File: src/rtl/map_scroll_renderer.sv
// Scrolling background renderer: screen pixel -> wrapped source-map address -> ROM -> palette -> registered RGB.
// Blank and in-range flags are delayed alongside the ROM read so one pixel's outputs leave together.
module map_scroll_renderer #(
  parameter int SRC_W       = 320,
  parameter int SRC_H       = 240,
  parameter int SCALE_SHIFT = 1,
  parameter int IDX_W       = 2,
  parameter int ROM_LAT     = 1,
  parameter int ADDR_W      = 17,
  parameter int TRANSP_IDX  = 0
) (
  input  logic              vga_clk,
  input  logic              reset,
  input  logic [9:0]        DrawX,
  input  logic [9:0]        DrawY,
  input  logic              blank,
  input  logic [8:0]        scroll_x_in,
  input  logic [7:0]        scroll_y_in,
  input  logic              scroll_load,
  output logic              scroll_err,
  output logic [ADDR_W-1:0] rom_address,
  input  logic [IDX_W-1:0]  rom_q,
  output logic [IDX_W-1:0]  pal_index,
  input  logic [3:0]        pal_red,
  input  logic [3:0]        pal_green,
  input  logic [3:0]        pal_blue,
  output logic [3:0]        red,
  output logic [3:0]        green,
  output logic [3:0]        blue,
  output logic              opaque
);

  localparam int          AW1     = ADDR_W + 1;
  localparam logic [10:0] SRC_W_L = 11'(SRC_W);
  localparam logic [10:0] SRC_H_L = 11'(SRC_H);

  logic [8:0]        stg_x_q, stg_x_d, act_x_q, act_x_d;
  logic [7:0]        stg_y_q, stg_y_d, act_y_q, act_y_d;
  logic              scroll_err_q, scroll_err_d;
  logic [ADDR_W-1:0] rom_address_q, rom_address_d;
  logic [ROM_LAT:0]  act_dly_q, act_dly_d;
  logic [3:0]        red_q, red_d, green_q, green_d, blue_q, blue_d;
  logic              opaque_q, opaque_d;

  logic              frame_start, load_ok, in_range;
  logic [10:0]       hx, hy, sx_sum, sy_sum, sx, sy;

  always_comb begin
    stg_x_d      = stg_x_q;
    stg_y_d      = stg_y_q;
    scroll_err_d = 1'b0;
    frame_start  = (DrawX == 10'd0) && (DrawY == 10'd0);
    load_ok      = ({2'b00, scroll_x_in} < SRC_W_L) && ({3'b000, scroll_y_in} < SRC_H_L);
    if (scroll_load) begin
      if (load_ok) begin
        stg_x_d = scroll_x_in;
        stg_y_d = scroll_y_in;
      end else begin
        scroll_err_d = 1'b1;
      end
    end

    // Commit at frame start uses the pre-load staged value; the frame-start
    // pixel itself already renders with the newly committed offset.
    act_x_d = frame_start ? stg_x_q : act_x_q;
    act_y_d = frame_start ? stg_y_q : act_y_q;

    hx       = 11'(DrawX >> SCALE_SHIFT);
    hy       = 11'(DrawY >> SCALE_SHIFT);
    in_range = (hx < SRC_W_L) && (hy < SRC_H_L);

    sx_sum = hx + {2'b00, act_x_d};
    sy_sum = hy + {3'b000, act_y_d};
    sx     = (sx_sum >= SRC_W_L) ? (sx_sum - SRC_W_L) : sx_sum;
    sy     = (sy_sum >= SRC_H_L) ? (sy_sum - SRC_H_L) : sy_sum;

    rom_address_d = in_range ? ADDR_W'(AW1'(sy) * AW1'(SRC_W) + AW1'(sx)) : '0;
    act_dly_d     = {act_dly_q[ROM_LAT-1:0], blank & in_range};

    red_d    = 4'd0;
    green_d  = 4'd0;
    blue_d   = 4'd0;
    opaque_d = 1'b0;
    if (act_dly_q[ROM_LAT]) begin
      red_d    = pal_red;
      green_d  = pal_green;
      blue_d   = pal_blue;
      opaque_d = (rom_q != IDX_W'(TRANSP_IDX));
    end
  end

  always_ff @(posedge vga_clk) begin
    if (reset) begin
      stg_x_q       <= '0;
      stg_y_q       <= '0;
      act_x_q       <= '0;
      act_y_q       <= '0;
      scroll_err_q  <= 1'b0;
      rom_address_q <= '0;
      act_dly_q     <= '0;
      red_q         <= 4'd0;
      green_q       <= 4'd0;
      blue_q        <= 4'd0;
      opaque_q      <= 1'b0;
    end else begin
      stg_x_q       <= stg_x_d;
      stg_y_q       <= stg_y_d;
      act_x_q       <= act_x_d;
      act_y_q       <= act_y_d;
      scroll_err_q  <= scroll_err_d;
      rom_address_q <= rom_address_d;
      act_dly_q     <= act_dly_d;
      red_q         <= red_d;
      green_q       <= green_d;
      blue_q        <= blue_d;
      opaque_q      <= opaque_d;
    end
  end

  assign scroll_err  = scroll_err_q;
  assign rom_address = rom_address_q;
  assign pal_index   = rom_q;
  assign red         = red_q;
  assign green       = green_q;
  assign blue        = blue_q;
  assign opaque      = opaque_q;

endmodule

File: config.mk
export PLATFORM = ihp-sg13g2
export DESIGN_NAME = map_scroll_renderer
export DESIGN_NICKNAME = d
export VERILOG_FILES = /design/src/rtl/map_scroll_renderer.sv
export SDC_FILE = /design/constraint.sdc
export NUM_CORES = 1
export LEC_CHECK = 0
export BUFFER_PORTS_ARGS = -buffer_cell sg13g2_buf_2
export CAP_MARGIN = 5
export CORE_ASPECT_RATIO = 2
export CORE_MARGIN = 25
export CORE_UTILIZATION = 46
export CTS_BUF_LIST = sg13g2_buf_8 sg13g2_buf_16
export DETAILED_ROUTE_END_ITERATION = 8
export PLACE_DENSITY = 0.67
export SYNTH_ARGS = -nofsm -noshare
export SYNTH_HDL_FRONTEND = slang
export SYNTH_SLANG_ARGS = --single-unit
File: constraint.sdc
create_clock -name vga_clk -period 4.6 [get_ports vga_clk]
set_input_delay 0.69 -clock vga_clk [delete_from_list [all_inputs] [get_ports vga_clk]]
set_output_delay 0.69 -clock vga_clk [all_outputs]
set_load 0.03 [all_outputs]
* Word-level counts from Yosys, hierarchy flattened
Cells that the tools add are included.
W data, S select, Z words.
** Word-level totals
- Input bits :: 55
- Register bits after elaboration :: 67
- Word-level logic and storage cells :: 42
** Cells by class
- Muxes and demuxes :: 5
- Bitwise gates (word level) :: 4
- Add/subtract/negate cells :: 5
- $lt $le $gt $ge :: 6
- Reduce and logical (&&, ||, !) cells :: 10
- Multiply operators :: 1
** Operator list (count)
- $mux W11 :: 2
- $logic_not A10 Y1 :: 2
- $lt A9 B9 Y1 const B :: 2
- $add A17 B11 Y17 :: 1
- $mul A11 B3 Y11 const B :: 1
- $sub A10 B8 Y11 const B :: 1
- $sub A10 B9 Y11 const B :: 1
- $add A9 B8 Y10 :: 1
- $add A9 B9 Y10 :: 1
- $ge A10 B8 Y1 const B :: 1
- $ge A10 B9 Y1 const B :: 1
- $lt A9 B8 Y1 const B :: 1
- $mux W9 :: 1
- $lt A8 B8 Y1 const B :: 1
- $mux W8 :: 1
- $reduce_or A2 Y1 :: 3
- $logic_and A1 B1 Y1 :: 3
- $not A1 Y1 :: 3
- $reduce_and A2 Y1 :: 1
- $reduce_bool A2 Y1 :: 1
- $and A1 B1 Y1 :: 1
- $mux W1 :: 1

* Longest topological paths before layout
- Word-level depth :: 8
- Mapped depth :: 24

* Worst setup path after synthesis
No wires, ideal clock.
- Kind :: input -> register
- From :: input port DrawY[1]
- To :: register rom_address_q[14], in the netlist rom_address[14]
- Stages :: 22
- Slack :: 0.816 ns
- Path buffers :: 5
- Data required time :: 4.478 ns
- Arrival :: 3.662 ns
- Cells stage by stage :: buf_8 -> nor4_2 -> nand3_1 -> buf_4 -> o21ai_1 -> nand4_1 -> a221oi_1 -> nor4_2 -> a221oi_1 -> buf_4 -> mux2_2 -> a221oi_1 -> nand4_1 -> buf_4 -> mux2_1 -> or4_2 -> a221oi_1 -> or3_1 -> buf_8 -> nor2_2 -> o21ai_1 -> mux2_1
** On the way
- Cells in the longest elaborated chain, start to end :: 8
** Ends and longest elaborated chain
- from (decl) :: line 15 : input logic [9:0] DrawY,
- $logic_not A10 Y1 :: line 52 : frame_start = (DrawX == 10'd0) && (DrawY == 10'd0);
- $logic_and A1 B1 Y1 :: line 52
- $mux W8 :: line 66 : act_y_d = frame_start ? stg_y_q : act_y_q;
- $add A9 B8 Y10 :: line 73 : sy_sum = hy + {3'b000, act_y_d};
- $sub A10 B8 Y11 or $ge A10 B8 Y1 (tied branches) :: line 75 : sy = (sy_sum >= SRC_H_L) ? (sy_sum - SRC_H_L) : sy_sum;
- $mux W11 :: line 75
- $mul A11 B3 Y11 :: line 77 : rom_address_d = in_range ? ADDR_W'(AW1'(sy) * AW1'(SRC_W) + AW1'(sx)) : '0;
- $add A17 B11 Y17 :: line 77
- to (signal assigned) :: line 111 : rom_address_q <= rom_address_d;
- to (decl) :: line 40 : logic [ADDR_W-1:0] rom_address_q, rom_address_d;
Parallel ways exist; a longest one is shown, timed or not.
A chain may end at the register's enable or synchronous reset.

* Final worst setup path
Ends and elaborated chain as after synthesis.

==> key figures <==
Status
  – Status: finished, violations left
  – Violated checks: fanout limit

Detailed routing
  – Vias: 4,730
  – Routed wl Metal4: between 1000 and 1500 µm
  – Total wire length: around 19,000 µm
  – Iter 0 DRT Violations: between 300 and 400
  – Drt via density: just under 6
  – Per-cell routed wire length: roughly 24 µm
  – Number of remaining DRC errors: 0
  – Drt pass-1 iters: 5
  – WL Metal2: ~11,000 µm
  – Post-route antenna net violation count: 0
  – Wire length on Metal3: just over 7000 µm

Pwr
  – PwrDens: approximately 160 mW/mm²
  – Leak Pwr: between 500 and 600 nW
  – Worst VDD drop: 2.86 mV

Layout
  – Post-Layout Cell Count: just under 800
  – Layout cell share with drive strength beyond 1: between 10% and 20%
  – Diode count: 0
  – Final nets: approximately 840
  – Filler cells: between 1,000 and 1,500
  – Syn-to-layout area delta: 18.9%

Yosys
  – Ys flop type: dfrbpq_1
  – Leading area contributor after synthesis: dfrbpq_1
  – Area contributors post-synth: dfrbpq_1 36%, xnor2_1 5.9%, nand2_1 5.7%
  – Syn_area_per_cell: approximately 15 µm²
  – #FFs+latches synth: between 60 and 70
  – Synth top area share: approximately 36%
  – Post-Syn Instances: 622
  – Commonest cells in the netlist: 72 x nand2_1, 67 x dfrbpq_1, 58 x nor2_1
  – Most frequent cell after synthesis: nand2_1
  – Netlist cell types: between 40 and 50
  – YS warnings: 1
  – Seq/Total Area, Yosys: between 30% and 40%
  – Post-Synthesis Cell Area: roughly 0.009 mm²

Clock tree
  – Reg clk slew, reported paths: 0.03 ns
  – Root Buffer: buf_8
  – Number of buffers created by CTS: 17
  – CTS tree: done
  – Num Clock Sinks: 67
  – Htree depth: 4
  – Clock Latency Late Sink: 0.29 ns
  – Maximum clock path buffer count: 2

Run
  – Number of max-cap violations: 0

Placement
  – Inst Count DP: 761
  – GPL Wtd Cong: ~0.54
  – Buffers on Ports: 87
  – HPWL Detailed: approximately 16,000 µm
  – Place WS: -0.00421 ns

Critical path
  – WS Path Type: in2reg
  – Reg-to-reg slack, setup: roughly 1.3 ns
  – RR Startpoint: act_x_q[0]$_SDFF_PP0_
  – FF-to-FF End: rom_address[14]$_SDFF_PP0_
  – CP startpoint kind: primary input
  – Crit end category: flop
  – Crit path largest cell delay: between 0.3 and 0.4 ns
  – CP arrival: ~4.3 ns
  – Worst path top cell family by delay: simple AND/OR/NAND/NOR gates
  – WP data required: about 4.8 ns
  – CP Cell Sequence: buf_2, nor4_2, nand3_1, o21ai_1, nand4_1, a221oi_1, nor4_2, a221oi_1, buf_2, buf_1, xnor2_1, a221oi_1, nor2_1, and2_1, or4_2, a221oi_1, or3_1, nor2_2, o21ai_1, mux2_1
  – CP max-delay cell: a221oi_1
  – Buffers & Inverters on Critical Path: 3
  – Most used cell, CP: a221oi_1
  – Worst Path Max Fanout: 7
  – Worst R2R Path Depth: 19

Worst hold path
  – Worst hold path endpoint: act_dly_q[1]$_SDFF_PP0_
  – Worst Hold Class: reg2reg
  – Hold Crit Start: act_dly_q[0]$_SDFF_PP0_
  – Hold Path Depth: 1

Timing
  – Unrepaired setup endpoints after global routing: false
  – # setup viols final: 0
  – Fin crit period: 4.13 ns
  – Final hold vios: 0
  – Crit share post-route: between 80% and 90%
  – Setup ws final: 0.474 ns
  – Setup Skew: just under 0.006 ns
  – Slew at the pin closest to its max-slew limit: approximately 0.45 ns
  – Max Slew Vio Count: 0
  – Fmax: 242 MHz
  – Rel. slew slack: between 80% and 90%
  – Max-fanout violation count: 1

Die
  – Die outline height: roughly 250 µm
  – Die X: around 150 µm
  – Site Rows: 52
  – Initial Utilization: a little under half
  – DIE AREA: between 0.03 and 0.04 mm²
  – Well Taps: 0
  – CORE AREA: slightly below 0.02 mm²
  – IO Pins: 88

Global routing
  – Number of global-route vias before repair: approximately 4,600
  – First-pass GRT wire length: approximately 30,000 µm
  – Initial antenna violation count: 0
  – Final global-route overflow total: 0
  – Overall global routing resource usage: slightly above 7%
  – Largest net degree at the start of global routing: 17
==> sequential cells by signal (all words and copies together), names as in the netlist <==
name         flops
stg_y_q          8
stg_x_q          9
red              4
rom_address     17
opaque           1
act_y_q          8
scroll_err       1
act_dly_q        2
act_x_q          9
green            4
blue             4
==> metrics by stage <==
step                cell area (µm²)  hold slack (ns)  power, mW   TNS, ns  utilization, %
finish                        10800            0.267       1.74         0            55.8
global route                  10800            0.285       1.80         0            55.8
CTS                           10800            0.290       1.75         0            55.7
detailed placement            10000            0.258      0.992  -0.00421            51.5
global placement              10000            0.264      0.987         0            51.5
floorplan                      9590            0.246      0.950         0               -
==> placed cells by master (no fill, tap or decap), types with 8 or more instances in the layout <==
master,n
a21o_1,13
nor4_2,8
dfrbpq_1,67
nor2b_1,15
o21ai_1,42
nor2_1,58
nand4_1,10
and2_1,35
nand3_1,12
inv_1,28
tiehi,67
buf_1,35
nand2b_1,8
buf_16,16
xnor2_1,37
a221oi_1,17
nand2_1,72
xor2_1,11
nor3_1,20
buf_2,88
mux2_1,14
a21oi_1,47
==> what timing repair did <==
item                       4_1_cts  5_1_grt
gates resized for setup          0        0
hold buffers                     0        0
setup endpoints to repair        0        1
setup buffers                    0        2
==> layout make-up <==
| class | instances | area (µm²) | share of cell area [%] |
|---|---|---|---|
| Multi-Input combinational cell | 490 | 5110 | 47.1 |
| Sequential cell | 67 | 3280 | 30.3 |
| Timing Repair Buffer | 123 | 1050 | 9.71 |
| Clock buffer | 17 | 749 | 6.91 |
| Tie cell | 67 | 486 | 4.49 |
| Inverter | 16 | 88.9 | 0.820 |
| Clock inverter | 13 | 70.8 | 0.653 |
==> how the worst max path moves through the flow <==
stage                  start                          to  slack (ns)  depth (start not counted)
floorplan           DrawY[1]  rom_address[14]$_SDFF_PP0_        0.82                         22
detailed placement  DrawY[1]  rom_address[14]$_SDFF_PP0_      -0.004                         19
CTS                 DrawY[1]  rom_address[14]$_SDFF_PP0_        0.30                         19
finish              DrawY[1]  rom_address[14]$_SDFF_PP0_        0.47                         20
global route        DrawY[1]  rom_address[14]$_SDFF_PP0_        0.18                         22
global placement    DrawY[1]  rom_address[14]$_SDFF_PP0_        0.20                         20
==> power by group <==
| group | switching [mW] | internal [mW] |
|---|---|---|
| combinational | 0.102 | 0.0698 |
| clock | 0.221 | 0.528 |
| sequential | 0.00402 | 0.810 |
| total | 0.328 | 1.41 |
==> routing by layer <==
metal / GRT usage, % / share of wire (%) / up-vias
Metal1: - / - / 2458
Metal2: 20.2 / 55 / 2056
Metal3: 9.45 / 37 / 216
Metal4: 0.713 / 7.7 / 0
Metal5: 0 / 0 / -
==> cell families (layout without fill, tap and decap cells) <==
group	count (synthesis)	count (layout)	synth area share [%]
AO/OA/AOI/OAI	131	131	15.1
XOR/XNOR	48	48	7.64
buffers and inverters	64	169	7.86
flip-flops	67	67	36.0
multiplexers	17	17	3.44
other	1	67	0.0796
AND/OR/NAND/NOR	294	294	29.9
Note: power is estimated with default switching activity, not from simulation.
